$ cat src/rtl/riscv_pipe_pkg.sv
// Shared types and constants for the 5-stage pipeline registers.
package riscv_pipe_pkg;

    // Architectural zero register; never a real dependency source.
    localparam logic [4:0] REG_X0 = 5'd0;

    // Decoded control bundle carried from ID to EX.
    typedef struct packed {
        logic       regWrite;
        logic       memRead;
        logic       memWrite;
        logic       memToReg;
        logic       aluSrc;
        logic       branch;
        logic [3:0] aluOp;
    } ctrl_t;

    // Control pattern of an inserted bubble: no side effects anywhere.
    localparam ctrl_t CTRL_BUBBLE = '0;

    // True when a source operand is actually read and names register rd.
    function automatic logic src_match(
        input logic       uses,
        input logic [4:0] src,
        input logic [4:0] rd
    );
        return uses && (src == rd);
    endfunction

endpackage

$ cat src/rtl/load_use_detect.sv
// Load-use hazard detector: a load sitting in EX whose destination is
// read by the valid instruction currently in ID.
module load_use_detect
    import riscv_pipe_pkg::*;
(
    input  logic       ex_valid,
    input  logic       ex_memRead,
    input  logic [4:0] ex_rd,
    input  logic       id_valid,
    input  logic [4:0] id_rs1,
    input  logic [4:0] id_rs2,
    input  logic       id_uses_rs1,
    input  logic       id_uses_rs2,
    output logic       hazard
);

    logic load_in_ex;
    logic src_hit;

    // Combine "real load to a non-zero register" with "ID reads that register".
    always_comb begin
        load_in_ex = ex_valid && ex_memRead && (ex_rd != REG_X0);
        src_hit    = src_match(id_uses_rs1, id_rs1, ex_rd) ||
                     src_match(id_uses_rs2, id_rs2, ex_rd);
        hazard     = load_in_ex && id_valid && src_hit;
    end

endmodule

$ cat src/rtl/id_ex_stage.sv
// ID/EX pipeline register with load-use stall, branch flush and
// saturating stall/flush event counters.
module id_ex_stage
    import riscv_pipe_pkg::*;
#(
    parameter int XLEN  = 32,
    parameter int CNT_W = 32
) (
    input  logic             clk,
    input  logic             reset,

    input  logic             id_valid,
    input  logic [XLEN-1:0]  id_pc,
    input  logic [4:0]       id_rs1,
    input  logic [4:0]       id_rs2,
    input  logic [4:0]       id_rd,
    input  logic             id_uses_rs1,
    input  logic             id_uses_rs2,
    input  logic [XLEN-1:0]  id_rs1_data,
    input  logic [XLEN-1:0]  id_rs2_data,
    input  logic [XLEN-1:0]  id_imm,
    input  logic             id_regWrite,
    input  logic             id_memRead,
    input  logic             id_memWrite,
    input  logic             id_memToReg,
    input  logic             id_aluSrc,
    input  logic             id_branch,
    input  logic [3:0]       id_aluOp,
    input  logic             flush_ex,

    output logic             ex_valid,
    output logic [XLEN-1:0]  ex_pc,
    output logic [XLEN-1:0]  ex_rs1_data,
    output logic [XLEN-1:0]  ex_rs2_data,
    output logic [XLEN-1:0]  ex_imm,
    output logic [4:0]       ex_rs1,
    output logic [4:0]       ex_rs2,
    output logic [4:0]       ex_rd,
    output logic             ex_regWrite,
    output logic             ex_memRead,
    output logic             ex_memWrite,
    output logic             ex_memToReg,
    output logic             ex_aluSrc,
    output logic             ex_branch,
    output logic [3:0]       ex_aluOp,
    output logic             stall,
    output logic [CNT_W-1:0] stall_count,
    output logic [CNT_W-1:0] flush_count
);

    ctrl_t id_ctrl;
    ctrl_t ex_ctrl;
    logic  hazard;
    logic  bubble;

    load_use_detect u_load_use_detect (
        .ex_valid    (ex_valid),
        .ex_memRead  (ex_ctrl.memRead),
        .ex_rd       (ex_rd),
        .id_valid    (id_valid),
        .id_rs1      (id_rs1),
        .id_rs2      (id_rs2),
        .id_uses_rs1 (id_uses_rs1),
        .id_uses_rs2 (id_uses_rs2),
        .hazard      (hazard)
    );

    // Bundle ID control, derive stall/bubble and fan the EX control back out.
    always_comb begin
        id_ctrl.regWrite = id_regWrite;
        id_ctrl.memRead  = id_memRead;
        id_ctrl.memWrite = id_memWrite;
        id_ctrl.memToReg = id_memToReg;
        id_ctrl.aluSrc   = id_aluSrc;
        id_ctrl.branch   = id_branch;
        id_ctrl.aluOp    = id_aluOp;

        // A flush already discards the ID instruction, so holding PC/IF-ID
        // for it would only waste a cycle.
        stall  = hazard && !flush_ex;
        bubble = flush_ex || hazard;

        ex_regWrite = ex_ctrl.regWrite;
        ex_memRead  = ex_ctrl.memRead;
        ex_memWrite = ex_ctrl.memWrite;
        ex_memToReg = ex_ctrl.memToReg;
        ex_aluSrc   = ex_ctrl.aluSrc;
        ex_branch   = ex_ctrl.branch;
        ex_aluOp    = ex_ctrl.aluOp;
    end

    // Pipeline register: reset, then bubble on flush/hazard, else capture ID.
    always_ff @(posedge clk) begin
        if (reset || bubble) begin
            ex_valid    <= 1'b0;
            ex_pc       <= '0;
            ex_rs1_data <= '0;
            ex_rs2_data <= '0;
            ex_imm      <= '0;
            ex_rs1      <= REG_X0;
            ex_rs2      <= REG_X0;
            ex_rd       <= REG_X0;
            ex_ctrl     <= CTRL_BUBBLE;
        end else begin
            ex_valid    <= id_valid;
            ex_pc       <= id_pc;
            ex_rs1_data <= id_rs1_data;
            ex_rs2_data <= id_rs2_data;
            ex_imm      <= id_imm;
            ex_rs1      <= id_rs1;
            ex_rs2      <= id_rs2;
            ex_rd       <= id_rd;
            ex_ctrl     <= id_ctrl;
        end
    end

    // Saturating event counters; they stick at all-ones rather than wrap.
    always_ff @(posedge clk) begin
        if (reset) begin
            stall_count <= '0;
            flush_count <= '0;
        end else begin
            if (stall && (stall_count != '1)) begin
                stall_count <= stall_count + CNT_W'(1);
            end
            if (flush_ex && (flush_count != '1)) begin
                flush_count <= flush_count + CNT_W'(1);
            end
        end
    end

endmodule

$ cat config.mk
export PLATFORM = ihp-sg13g2
export DESIGN_NAME = id_ex_stage
export DESIGN_NICKNAME = d
export VERILOG_FILES = /design/src/rtl/riscv_pipe_pkg.sv /design/src/rtl/load_use_detect.sv /design/src/rtl/id_ex_stage.sv
export SDC_FILE = /design/constraint.sdc
export NUM_CORES = 1
export LEC_CHECK = 0
export BUFFER_PORTS_ARGS = -buffer_cell sg13g2_buf_2
export CORE_MARGIN = 20
export CORE_UTILIZATION = 53
export CTS_CLUSTER_SIZE = 6
export DETAILED_ROUTE_END_ITERATION = 16
export PLACE_DENSITY = 0.88
export SLEW_MARGIN = 0
export SYNTH_ARGS = -nofsm -noshare
export SYNTH_HDL_FRONTEND = slang
export SYNTH_SLANG_ARGS = --single-unit
$ cat constraint.sdc
create_clock -name clk -period 2.5 [get_ports clk]
set_input_delay 0.5 -clock clk [delete_from_list [all_inputs] [get_ports clk]]
set_output_delay 0.5 -clock clk [all_outputs]
set_load 0.02 [all_outputs]
After elaboration in Yosys (flattened, before gate mapping)
Cells that the tools add are included.
Storage, ports and cells
  register bits after elaboration: 218
  bits of input ports: 159
  output and inout bits: 219
  word-level logic and storage cells: 37
Operators by class
  $add $sub $neg: 2
  equality and inequality tests: 4
  reductions and logical operators: 14
Operators with widths (count)
  $add A32 B1 Y32 const B: 2
  $ne A32 B32 Y1 const B: 2
  $eq A5 B5 Y1: 2
  $logic_and A1 B1 Y1: 9
  $reduce_bool A5 Y1: 1
  $logic_or A1 B1 Y1: 3
  $logic_not A1 Y1: 1

Longest topological paths before layout
Gate-level depths: netlist (run 1).
  depth in word-level cells: 6
  mapped depth: 9
  mapped depth without buffers: 6

Cells and area by module
From an unflattened synthesis (run 1), not the netlist that was laid out.
Second synthesis, totals
  cells, all modules: 744
  area, all modules: 15950.4 um^2
By module, submodules not included
  id_ex_stage: instances 1, cells an instance 726, area each 15703.6 um^2, seq. area each 10679.6 um^2
  load_use_detect: instances 1, cells an instance 18, area each 246.8 um^2, seq. area each 0.0 um^2

Worst setup path before layout (run 1)
Ideal clock, no wire load.
  kind: input-to-output
  from: in id_rs2[2]
  to: out stall
  arrival: 1.247 ns
  data required time: 2.000 ns
  setup slack: 0.753 ns
  cell stages on the path: 6
  path buffers: 2
  cell sequence: xor2_1 -> nor4_1 -> a22oi_1 -> buf_4 -> buf_2 -> nor2_1
On the way
  word-level cells in the longest chain between the ends: 5
RTL lines
  start: declaration: line id_ex_stage.sv:15  | input logic [4:0] id_rs2,
  $eq A5 B5 Y1: line riscv_pipe_pkg.sv:27  | return uses && (src == rd);
  $logic_and A1 B1 Y1: line riscv_pipe_pkg.sv:27
  $logic_or A1 B1 Y1: line load_use_detect.sv:23  | src_hit = src_match(id_uses_rs1, id_rs1, ex_rd) ||
  $logic_and A1 B1 Y1: line load_use_detect.sv:25  | hazard = load_in_ex && id_valid && src_hit;
  $logic_and A1 B1 Y1: line id_ex_stage.sv:80  | stall = hazard && !flush_ex;
  end: declaration: line id_ex_stage.sv:46  | output logic stall,
Every way passes these cells.

Worst setup path in the final report (run 1)
Same ends and word-level chain as after synthesis.

==> impl_metrics.csv, run 1 <==
group,metric,value,unit
timing,post-route-period-util,83.31,%
global_route,grt_pass1_wl,61350,µm
finish,area_delta_synth_final,45.04,%
floorplan,die_area,44840,µm²
synth,synth_top_cell_by_area,"dfrbpq_1",
power_and_ir_drop,power_per_cell_area,396.6,nW/µm²
clock_tree,htree_levels,3,
power_and_ir_drop,combPwrFrac,4.3,%
detailed_routing,ant_nets,0,
detailed_routing,drc_errors,0,
synth,ys_warn_count,1,
clock_tree,holdBufCountCts,0,
place,io_buffers,377,
run,maxCapViolCount,0,
place,hpwl,31970,µm
finish,instances_no_fill,1374,
detailed_routing,wl_per_cell,31.54,µm
synth,synth-seq-cells,218,
timing,setup_viol,0,
timing,rsz0062_at_grt,"no",
synth,synthDistinctLibCells,31,
detailed_routing,drt_iter0_markers,405,
finish,fin_nets,1531,
global_route,grt-ovfl-total,0,
clock_tree,cts.sinks,218,
critical_path,crit_path_start_kind,"input port",
synth,ys_top_cells_by_count,"218 x dfrbpq_1, 164 x and2_1, 58 x nor2_1, 28 x xnor2_1, 23 x nand3_1",
timing,maxSlewViolCount,0,
clock_tree,cts_setup_buffers,0,
place,gp_congestion,0.6486,
critical_path,crit_path_end_kind,"primary output",
critical_path,regToRegSetupSlack,0.66,ns
floorplan,start_util,54.86,%
timing,finalCriticalPeriod,2.083,ns
floorplan,die_h,211.8,µm
outcome,outcome,"completed",
timing,setup_slack,0.4173,ns
place,placed_cell_area,20640,µm²
detailed_routing,via_count,7197,
clock_tree,clk_pin_slew,0.02,ns
floorplan,ioPinCount,378,
finish,design_area,22680,µm²
power_and_ir_drop,ir_drop,0.003889,V
floorplan,n_tap_cell,0,
synth,syn_inst,722,
synth,yosysMostFrequentCell,"dfrbpq_1",
clock_tree,clk_latency,0.30,ns
synth,avgSynthCellArea,21.65,µm²
finish,n_fill_cell,1010,
detailed_routing,vias_per_cell,5.238,
power_and_ir_drop,p_sw,1.416,mW
critical_path,worstPathArrival,1.58,ns
clock_tree,numCtsBuffers,46,
critical_path,worstPathRequired,2.00,ns
finish,diodes,0,
clock_tree,cts_buffer_depth,3,
power_and_ir_drop,internal_power,7.576,mW
power_and_ir_drop,p_total,8.993,mW
power_and_ir_drop,power_frac_clock,41.6,%
detailed_routing,dr.pass1.iters,4,
global_route,grt_antenna_before_repair,0,
place,pre_cts_slack,0.3864,ns
clock_tree,cts_resized,0,
critical_path,cp_max_fo,8,
floorplan,coreArea,28500,µm²
synth,synth_top_cell_area_share,68.31,%
global_route,gr-usage-all-layers,12.56,%
timing,fmax,0.4801,GHz
synth,synth.area.top_cells,"dfrbpq_1 68%, and2_1 9.5%, nor2_1 2.7%",
finish,drive_above_1_share,31.66,%
clock_tree,cts_tree,"done",
critical_path,worstSetupPathType,"input port to primary output",
worst_hold_path,worstHoldPathType,"register to register",
floorplan,fp.dieW,211.8,µm
floorplan,rows,44,
global_route,grt_pass1_vias,7327,
power_and_ir_drop,sw_frac_of_total,15.74,%
power_and_ir_drop,p_leak,560.7,nW
timing,finalHoldViolations,0,
synth,syn_area,15630,µm²
global_route,grt_max_degree,9,
synth,yosysSeqAreaShare,68.31,%
place,placedCellCount,1324,
timing,finClkSkew,0.007197,ns
detailed_routing,drt_wl_total,43330,µm
synth,ys.flop_type,"dfrbpq_1",
clock_tree,clockRootBuffer,"buf_8",
timing,drv_fanout,0,
timing,setup_tns,0,ns
power_and_ir_drop,p_seq_share,54.1,%
timing,max-slew-margin-rel,80.50,%
timing,tightestPinTransition,0.4890,ns
-- power groups by stage --
| stage | Combinational, mW | Clock [mW] | Sequential (mW) |
|---|---|---|---|
| after CTS | 0.371 | 3.76 | 4.86 |
| after global placement | 0.353 | 0 | 4.89 |
| after floorplan | 0.110 | 0 | 4.95 |
| after detailed placement | 0.361 | 0 | 4.89 |
| final | 0.386 | 3.74 | 4.86 |
| after global routing | 0.415 | 3.90 | 4.87 |
-- layout by cell type, fill, tap and decap left out, types with 10 or more instances in the layout --
cell and instances:
nand3_1 23, nor3_1 18, a21oi_1 15, tiehi 218, buf_2 377, and2_1 164, nand2_1 18, nor2_1 58
xnor2_1 28, inv_1 15, nand4_1 21, xor2_1 19, o21ai_1 10, buf_1 48, nor2b_1 11, nor4_1 16
buf_16 40, dfrbpq_1 218
-- logic make-up after synthesis --
| family | after synthesis | share of synthesized area [%] |
|---|---|---|
| buffers and inverters | 55 | 2.692 |
| and+or+nand+nor | 364 | 21.92 |
| AOI/OAI and AO/OA | 30 | 1.857 |
| DFF | 218 | 68.31 |
| muxes | 7 | 0.8123 |
| other | 1 | 0.04642 |
| xor gates and xnor gates | 47 | 4.363 |
-- metal layers --
| metal | global-route usage, % | vias to the layer above | wire length [µm] |
|---|---|---|---|
| Metal1 | - | 3638 | - |
| Metal2 | 32.79 | 3324 | 23670 |
| Metal3 | 18.77 | 229 | 18120 |
| Metal4 | 0.2969 | 6 | 1528 |
| Metal5 | 0 | - | 22 |
-- worst max-delay path: stages --
cell	delay, ns
buf_2	0.07
xor2_1	0.11
nor4_1	0.16
a22oi_1	0.19
buf_1	0.18
buf_1	0.17
nor2_1	0.08
buf_2	0.12
-- worst paths after layout --
path,cells past startpoint,start,end
worst max register to register,9,ex_rd[3],stall_count[27]
worst min-delay path,2,flush_count[8],flush_count[8]
worst min register to register,2,flush_count[8],flush_count[8]
worst max-delay path,8,id_rs2[2],stall
-- layout make-up --
cell class	count	area (µm²)	share of cell area, %
clock buffer	49	2027	8.937
clock inverter	1	10.89	0.04801
inverter	15	81.65	0.3601
multi-input combinational	448	4527	19.96
sequential	218	10680	47.10
tie	218	1582	6.977
timing repair buffer	425	3769	16.62
-- sequential cells by signal, summed over array words and instances, names as in the netlist, 4 cells and up --
| signal | flops |
|---|---|
| ex_rs1 | 5 |
| ex_rd | 5 |
| flush_count | 32 |
| ex_rs2 | 5 |
| ex_rs2_data | 32 |
| stall_count | 32 |
| ex_aluOp | 4 |
| ex_rs1_data | 32 |
| ex_imm | 32 |
| ex_pc | 32 |
-- through the flow --
stage / util (%) / hold WS [ns]
floorplan: - / 0.3337
global placement: 72.42 / 0.2879
detailed placement: 72.42 / 0.3044
CTS: 79.56 / 0.3118
global route: 79.56 / 0.3149
finish: 79.56 / 0.3138
Note: power is estimated with default switching activity, not from simulation.
==> inputs of run 2 (changes only) <==
--- a/config.mk
+++ b/config.mk
@@ -5,12 +5,13 @@
 export SDC_FILE = /design/constraint.sdc
 export NUM_CORES = 1
 export LEC_CHECK = 0
+export ABC_AREA = 1
 export BUFFER_PORTS_ARGS = -buffer_cell sg13g2_buf_2
 export CORE_MARGIN = 20
-export CORE_UTILIZATION = 53
+export CORE_UTILIZATION = 45
 export CTS_CLUSTER_SIZE = 6
 export DETAILED_ROUTE_END_ITERATION = 16
-export PLACE_DENSITY = 0.88
+export PLACE_DENSITY = 0.79
 export SLEW_MARGIN = 0
 export SYNTH_ARGS = -nofsm -noshare
 export SYNTH_HDL_FRONTEND = slang
==> constraint.sdc (replaced) <==
create_clock -name clk -period 1.8 [get_ports clk]
set_input_delay 0.36 -clock clk [delete_from_list [all_inputs] [get_ports clk]]
set_output_delay 0.36 -clock clk [all_outputs]
set_load 0.02 [all_outputs]
==> run 2 against run 1 <==
The flow now finishes with violations (negative setup slack). Area after synthesis up 1.5%. Via count rose by 7.1%. Critical path depth grew 20. Non-clock buffer count rose by 131. Die area rose by 16%. Worst hold slack lost 0.10 ns. Clock power increased by 40%. Routed wire length rose by 1.3%. Register-to-register slack lost 1.3 ns. Sequential power grew 39%. First-iteration DRC count decreased by 13%. Highest routed layer is now Metal4.
==> impl_metrics.csv, run 2 <==
group,metric,value,unit
outcome,outcome,"finished, violations left",
outcome,failed_checks,"negative setup slack",
finish,layout.cells.most_common_list,"389 x buf_2, 218 x tiehi, 211 x dfrbpq_1",
synth,ys_top_cells_by_count,"218 x dfrbpq_1, 157 x nor2b_1, 98 x nand2_1, 57 x nor2_1, 56 x a21oi_1",
power_and_ir_drop,sw_frac_of_total,15.61,%
timing,hold_slack,0.2119,ns
timing,rsz0062_at_grt,"yes",
global_route,grt_max_degree,9,
floorplan,n_tap_cell,0,
critical_path,cp_slowest_cell,"dfrbpq_2",
synth,synth_top_cell_area_share,67.33,%
worst_hold_path,hold_depth,2,
run,maxCapViolCount,0,
synth,syn_area,15860,µm²
detailed_routing,ant_nets,0,
synth,ys_warn_count,1,
synth,yosysMostFrequentCell,"dfrbpq_1",
clock_tree,clockRootBuffer,"buf_8",
timing,max-slew-margin-rel,90.25,%
synth,ys.flop_type,"dfrbpq_1",
floorplan,die_area,51870,µm²
timing,finClkSkew,0.01067,ns
synth,synth.area.top_cells,"dfrbpq_1 67%, nor2b_1 9.0%, nand2_1 4.5%",
critical_path,cp_max_fo,8,
global_route,grt_pass1_wl,62410,µm
power_and_ir_drop,ir_drop,0.006940,V
timing,drv_fanout,0,
finish,final_common_cell,"buf_2",
finish,diodes,0,
timing,setup_tns,-34.53,ns
timing,maxSlewViolCount,0,
finish,area_delta_synth_final,54.79,%
power_and_ir_drop,power_per_cell_area,512.0,nW/µm²
timing,post-route-period-util,137.7,%
place,gp_congestion,0.5971,
place,pre_cts_slack,-0.4176,ns
power_and_ir_drop,p_sw,1.963,mW
detailed_routing,via_count,7705,
clock_tree,htree_levels,3,
timing,fmax,0.4036,GHz
clock_tree,cts.sinks,218,
finish,drive_above_1_share,36.70,%
detailed_routing,drt_iter0_markers,354,
finish,instances_no_fill,1594,
critical_path,crit_cells,28,
power_and_ir_drop,internal_power,10.61,mW
critical_path,worstSetupPathType,"register to register",
timing,finalCriticalPeriod,2.478,ns
worst_hold_path,worstHoldPathType,"input port to register",
power_and_ir_drop,power_frac_clock,41.5,%
critical_path,worstPathArrival,2.64,ns
power_and_ir_drop,p_leak,791.4,nW
detailed_routing,wl_per_cell,27.53,µm
global_route,grt-ovfl-total,0,
place,placedCellCount,1480,
power_and_ir_drop,combPwrFrac,4.8,%
synth,synth_top_cell_by_area,"dfrbpq_1",
timing,finalHoldViolations,0,
global_route,grt_antenna_before_repair,0,
finish,multiInputGateArea,4832,µm²
clock_tree,clk_pin_slew,0.02,ns
timing,tightestPinTransition,0.2445,ns
floorplan,die_h,227.7,µm
critical_path,timing.critical_path.buf_inv,4,
place,io_buffers,377,
detailed_routing,vias_per_cell,4.834,
detailed_routing,dr.pass1.iters,4,
clock_tree,numCtsBuffers,46,
clock_tree,cts_buffer_depth,3,
clock_tree,cts_tree,"done",
synth,synth-seq-cells,218,
synth,syn_inst,806,
timing,setup_slack,-0.6777,ns
critical_path,worst_path_largest_cell_delay,0.18,ns
critical_path,worstPathRequired,1.96,ns
synth,avgSynthCellArea,19.68,µm²
clock_tree,clk_latency,0.30,ns
finish,fin_nets,1746,
critical_path,crit_path_frequent_cell,"nand2_2",
power_and_ir_drop,p_seq_share,53.7,%
detailed_routing,drt_wl_total,43880,µm
synth,synthDistinctLibCells,30,
finish,seq_area,10690,µm²
critical_path,crit_family,"simple AND/OR/NAND/NOR gates",
critical_path,worst_r2r_path_depth,28,
global_route,grt_pass1_vias,7827,
global_route,gr-usage-all-layers,10.82,%
detailed_routing,drc_errors,0,
floorplan,start_util,46.70,%
synth,yosysSeqAreaShare,67.33,%
finish,n_fill_cell,1456,
timing,setup_viol,64,
critical_path,crit_path_end_kind,"register",
place,hpwl,32440,µm
floorplan,rows,48,
floorplan,fp.dieW,227.7,µm
floorplan,coreArea,33970,µm²
critical_path,crit_path_start_kind,"register",
floorplan,ioPinCount,378,
-- run 2: final timing paths --
| path | start | end | slack [ns] |
|---|---|---|---|
| setup / recovery | stall_count[1] | stall_count[5] | -0.68 |
| hold / removal | id_pc[2] | ex_pc[2] | 0.21 |
| setup reg to reg | stall_count[1] | stall_count[5] | -0.68 |
| hold reg to reg | flush_count[30] | flush_count[30] | 0.31 |
-- run 2: cell type report --
type                       count  area share (%)
inverter                      52           1.175
clock buffer                  54           8.402
sequential                   218           43.55
timing repair buffer         556           20.71
multi-input combinational    495           19.68
tie                          218           6.444
clock inverter                 1         0.04434
-- run 2: cells by family (layout without fill, tap and decap cells) --
logic type,count (synthesis),count (layout),synth area share (%)
AOI/OAI and AO/OA,64,64,3.775
xor gates and xnor gates,23,23,2.105
buffers and inverters,92,663,4.415
DFF,218,218,67.33
other,1,218,0.04576
and+or+nand+nor,408,408,22.33
-- run 2: worst register-to-register path: cells and delay by family (launching register included) --
| family | cells | stage delay [ns] |
|---|---|---|
| AOI/OAI and AO/OA | 1 | 0.09 |
| DFF | 1 | 0.18 |
| buffers and inverters | 4 | 0.42 |
| and+or+nand+nor | 23 | 1.64 |
-- run 2: routing by layer --
| layer | GRT usage [%] | wire length [µm] | share of wire (%) | vias up |
|---|---|---|---|---|
| Metal1 | - | - | - | 4076 |
| Metal2 | 29.26 | 25190 | 57 | 3466 |
| Metal3 | 15.48 | 17860 | 41 | 163 |
| Metal4 | 0.09352 | 836 | 1.9 | 0 |
| Metal5 | 0 | 0 | 0 | - |
-- run 2: power groups by stage --
| stage | clock network, mW | registers (mW) | logic, mW |
|---|---|---|---|
| after CTS | 5.24 | 6.75 | 0.576 |
| after global placement | 0 | 6.79 | 0.558 |
| final | 5.22 | 6.75 | 0.600 |
| after floorplan | 0 | 6.87 | 0.197 |
| after global routing | 5.43 | 6.76 | 0.646 |
| after detailed placement | 0 | 6.80 | 0.567 |
-- run 2: metrics by stage --
step | area (µm²) | total power [mW] | util (%)
6_report | 24550 | 12.57 | 72.29
5_1_grt | 24550 | 12.83 | 72.29
4_1_cts | 24090 | 12.57 | 70.92
3_5_place_dp | 21590 | 7.364 | 63.56
3_3_place_gp | 21590 | 7.351 | 63.56
2_1_floorplan | 17560 | 7.070 | -
-- run 2: timing repair --
item / 4_1_cts / 5_1_grt
resized for setup: 14 / 81
setup buffers: 50 / 17
pin swaps: 1 / 11
gates cloned: 0 / 0
hold buffers: 0 / 0
setup endpoints to repair: 64 / 65
==> inputs of run 3 (changes only) <==
--- a/config.mk
+++ b/config.mk
@@ -9,6 +9,7 @@
 export BUFFER_PORTS_ARGS = -buffer_cell sg13g2_buf_2
 export CORE_MARGIN = 20
 export CORE_UTILIZATION = 45
+export CTS_BUF_LIST = sg13g2_buf_16
 export CTS_CLUSTER_SIZE = 6
 export DETAILED_ROUTE_END_ITERATION = 16
 export PLACE_DENSITY = 0.79
==> run 3 against run 2 <==
The run still ends with negative setup slack unresolved. Die area is the same. Power is 3.4% higher. Sequential share of layout area is 0.51 points lower. Non-clock buffer count decreased by 3. Core utilization grew 0.86 points. Worst setup slack gained 0.013 ns. Combinational power grew 0.8%. Global-route usage increased by 0.13 points. Critical path type unchanged. Critical endpoint unchanged. Highest routed layer unchanged.
==> impl_metrics.csv, run 3 (same netlist as run 2, synthesis figures left out) <==
group,metric,value,unit
detailed_routing,via_count,7748,
clock_tree,cts_tree,"done",
clock_tree,htree_levels,3,
finish,diodes,0,
finish,instances_no_fill,1591,
critical_path,crit_path_end_kind,"register",
timing,finalCriticalPeriod,2.464,ns
detailed_routing,drt_wl_total,44900,µm
timing,setup_viol,64,
clock_tree,clockRootBuffer,"buf_16",
finish,n_fill_cell,1419,
detailed_routing,drc_errors,0,
finish,layout.cells.most_common_list,"388 x buf_2, 218 x tiehi, 211 x dfrbpq_1",
floorplan,start_util,46.70,%
global_route,grt-ovfl-total,0,
finish,drive_above_1_share,38.15,%
critical_path,cp_slowest_cell,"dfrbpq_2",
place,gp_congestion,0.5971,
timing,setup_slack,-0.6643,ns
critical_path,crit_path_frequent_cell,"nand2_2",
detailed_routing,wl_per_cell,28.22,µm
timing,rsz0062_at_grt,"yes",
floorplan,die_h,227.7,µm
critical_path,worst_path_largest_cell_delay,0.18,ns
place,hpwl,32440,µm
clock_tree,holdBufCountCts,0,
outcome,failed_checks,"negative setup slack",
floorplan,die_area,51870,µm²
critical_path,worstSetupPathType,"register to register",
timing,finalHoldViolations,0,
floorplan,rows,48,
clock_tree,numCtsBuffers,46,
power_and_ir_drop,p_total,13.00,mW
power_and_ir_drop,power_per_cell_area,523.1,nW/µm²
finish,final_common_cell,"buf_2",
worst_hold_path,worstHoldPathType,"input port to register",
floorplan,n_tap_cell,0,
clock_tree,clk_pin_slew,0.02,ns
global_route,gr-usage-all-layers,10.94,%
global_route,grt_max_degree,9,
timing,fmax,0.4058,GHz
floorplan,coreArea,33970,µm²
detailed_routing,drt_iter0_markers,381,
critical_path,worstPathRequired,1.93,ns
global_route,grt_pass1_vias,7817,
power_and_ir_drop,ir_drop,0.03067,V
detailed_routing,dr.pass1.iters,4,
timing,finClkSkew,0.008333,ns
detailed_routing,vias_per_cell,4.870,
timing,tightestPinTransition,0.2613,ns
outcome,outcome,"finished, violations left",
finish,design_area,24840,µm²
place,pre_cts_slack,-0.4176,ns
clock_tree,clk_latency,0.26,ns
clock_tree,cts_buffer_depth,3,
run,maxCapViolCount,0,
global_route,grt_antenna_before_repair,0,
finish,fin_nets,1743,
place,placedCellCount,1480,
floorplan,fp.dieW,227.7,µm
detailed_routing,ant_nets,0,
timing,post-route-period-util,136.9,%
timing,drv_fanout,0,
critical_path,cp_max_fo,8,
timing,maxSlewViolCount,0,
global_route,grt_pass1_wl,63060,µm
critical_path,worstPathArrival,2.59,ns
power_and_ir_drop,p_leak,784.5,nW
place,placed_cell_area,21590,µm²
floorplan,ioPinCount,378,
place,io_buffers,377,
timing,max-slew-margin-rel,89.58,%
finish,area_delta_synth_final,56.63,%
clock_tree,cts.sinks,218,
critical_path,crit_path_start_kind,"register",
==> run 3: changes by cell type in the layout (fill, tap and decap cells not counted), moves of 4 or more <==
cell	previous run	this run
nand2_2	59	64
a21oi_1	30	23
nor3_2	7	11
nor2_2	12	19
buf_1	149	142
inv_1	49	54
nand2_1	51	46
a21oi_2	28	35
nor2_1	49	42
buf_16	41	50
nor3_1	10	6
buf_8	25	18
==> run 3: per-stage QoR <==
stage	utilization (%)	hold slack, ns	setup TNS (ns)
6_report	73.15	0.2529	-34.09
5_1_grt	73.15	0.2194	-44.05
4_1_cts	71.47	0.2124	-22.29
3_5_place_dp	63.56	0.3019	-20.33
3_3_place_gp	63.56	0.2945	-14.30
2_1_floorplan	-	0.3131	-23.85
==> run 3: final timing paths <==
kind	cells after the start	slack (ns)	end	start
max reg2reg	27	-0.66	stall_count[5]	stall_count[1]
min	2	0.25	ex_rs1_data[18]	id_rs1_data[18]
max	27	-0.66	stall_count[5]	stall_count[1]
min reg2reg	2	0.30	stall_count[30]	stall_count[30]
==> run 3: layout make-up <==
| cell class | count | area [µm²] | area share (%) |
|---|---|---|---|
| clock buffers | 49 | 2223 | 8.946 |
| clock inverters | 6 | 38.10 | 0.1534 |
| inverters | 52 | 288.5 | 1.161 |
| multi-input cells | 495 | 4942 | 19.89 |
| flip-flops and latches | 218 | 10690 | 43.04 |
| tie cells | 218 | 1582 | 6.368 |
| repair buffers | 553 | 5079 | 20.44 |
==> run 3: worst max-delay path, delay by kind of cell, from the launching register on <==
kind            cells  cell delay (ns)
compound gates      1             0.07
buf+inv             3             0.32
flops               1             0.18
simple gates       23             1.75
==> run 3: report_power, final <==
group          switching, mW  total [mW]  internal (mW)
logic                  0.332       0.605          0.273
registers             0.0291        6.75           6.72
clock network           1.67        5.64           3.96
total                   2.03        13.0           11.0
==> run 3: metal layers <==
layer	vias to the layer above	routed length, µm	GRT usage (%)
Metal3	189	18010	15.35
Metal4	0	1411	0.2381
Metal5	-	0	0
Metal1	4068	-	-
Metal2	3491	25480	29.86
==> run 3: what timing repair did <==
item / in CTS / in global routing
setup buffers: 50 / 16
gates resized for setup: 14 / 107
pin swaps: 8 / 21
setup endpoints to repair: 64 / 65
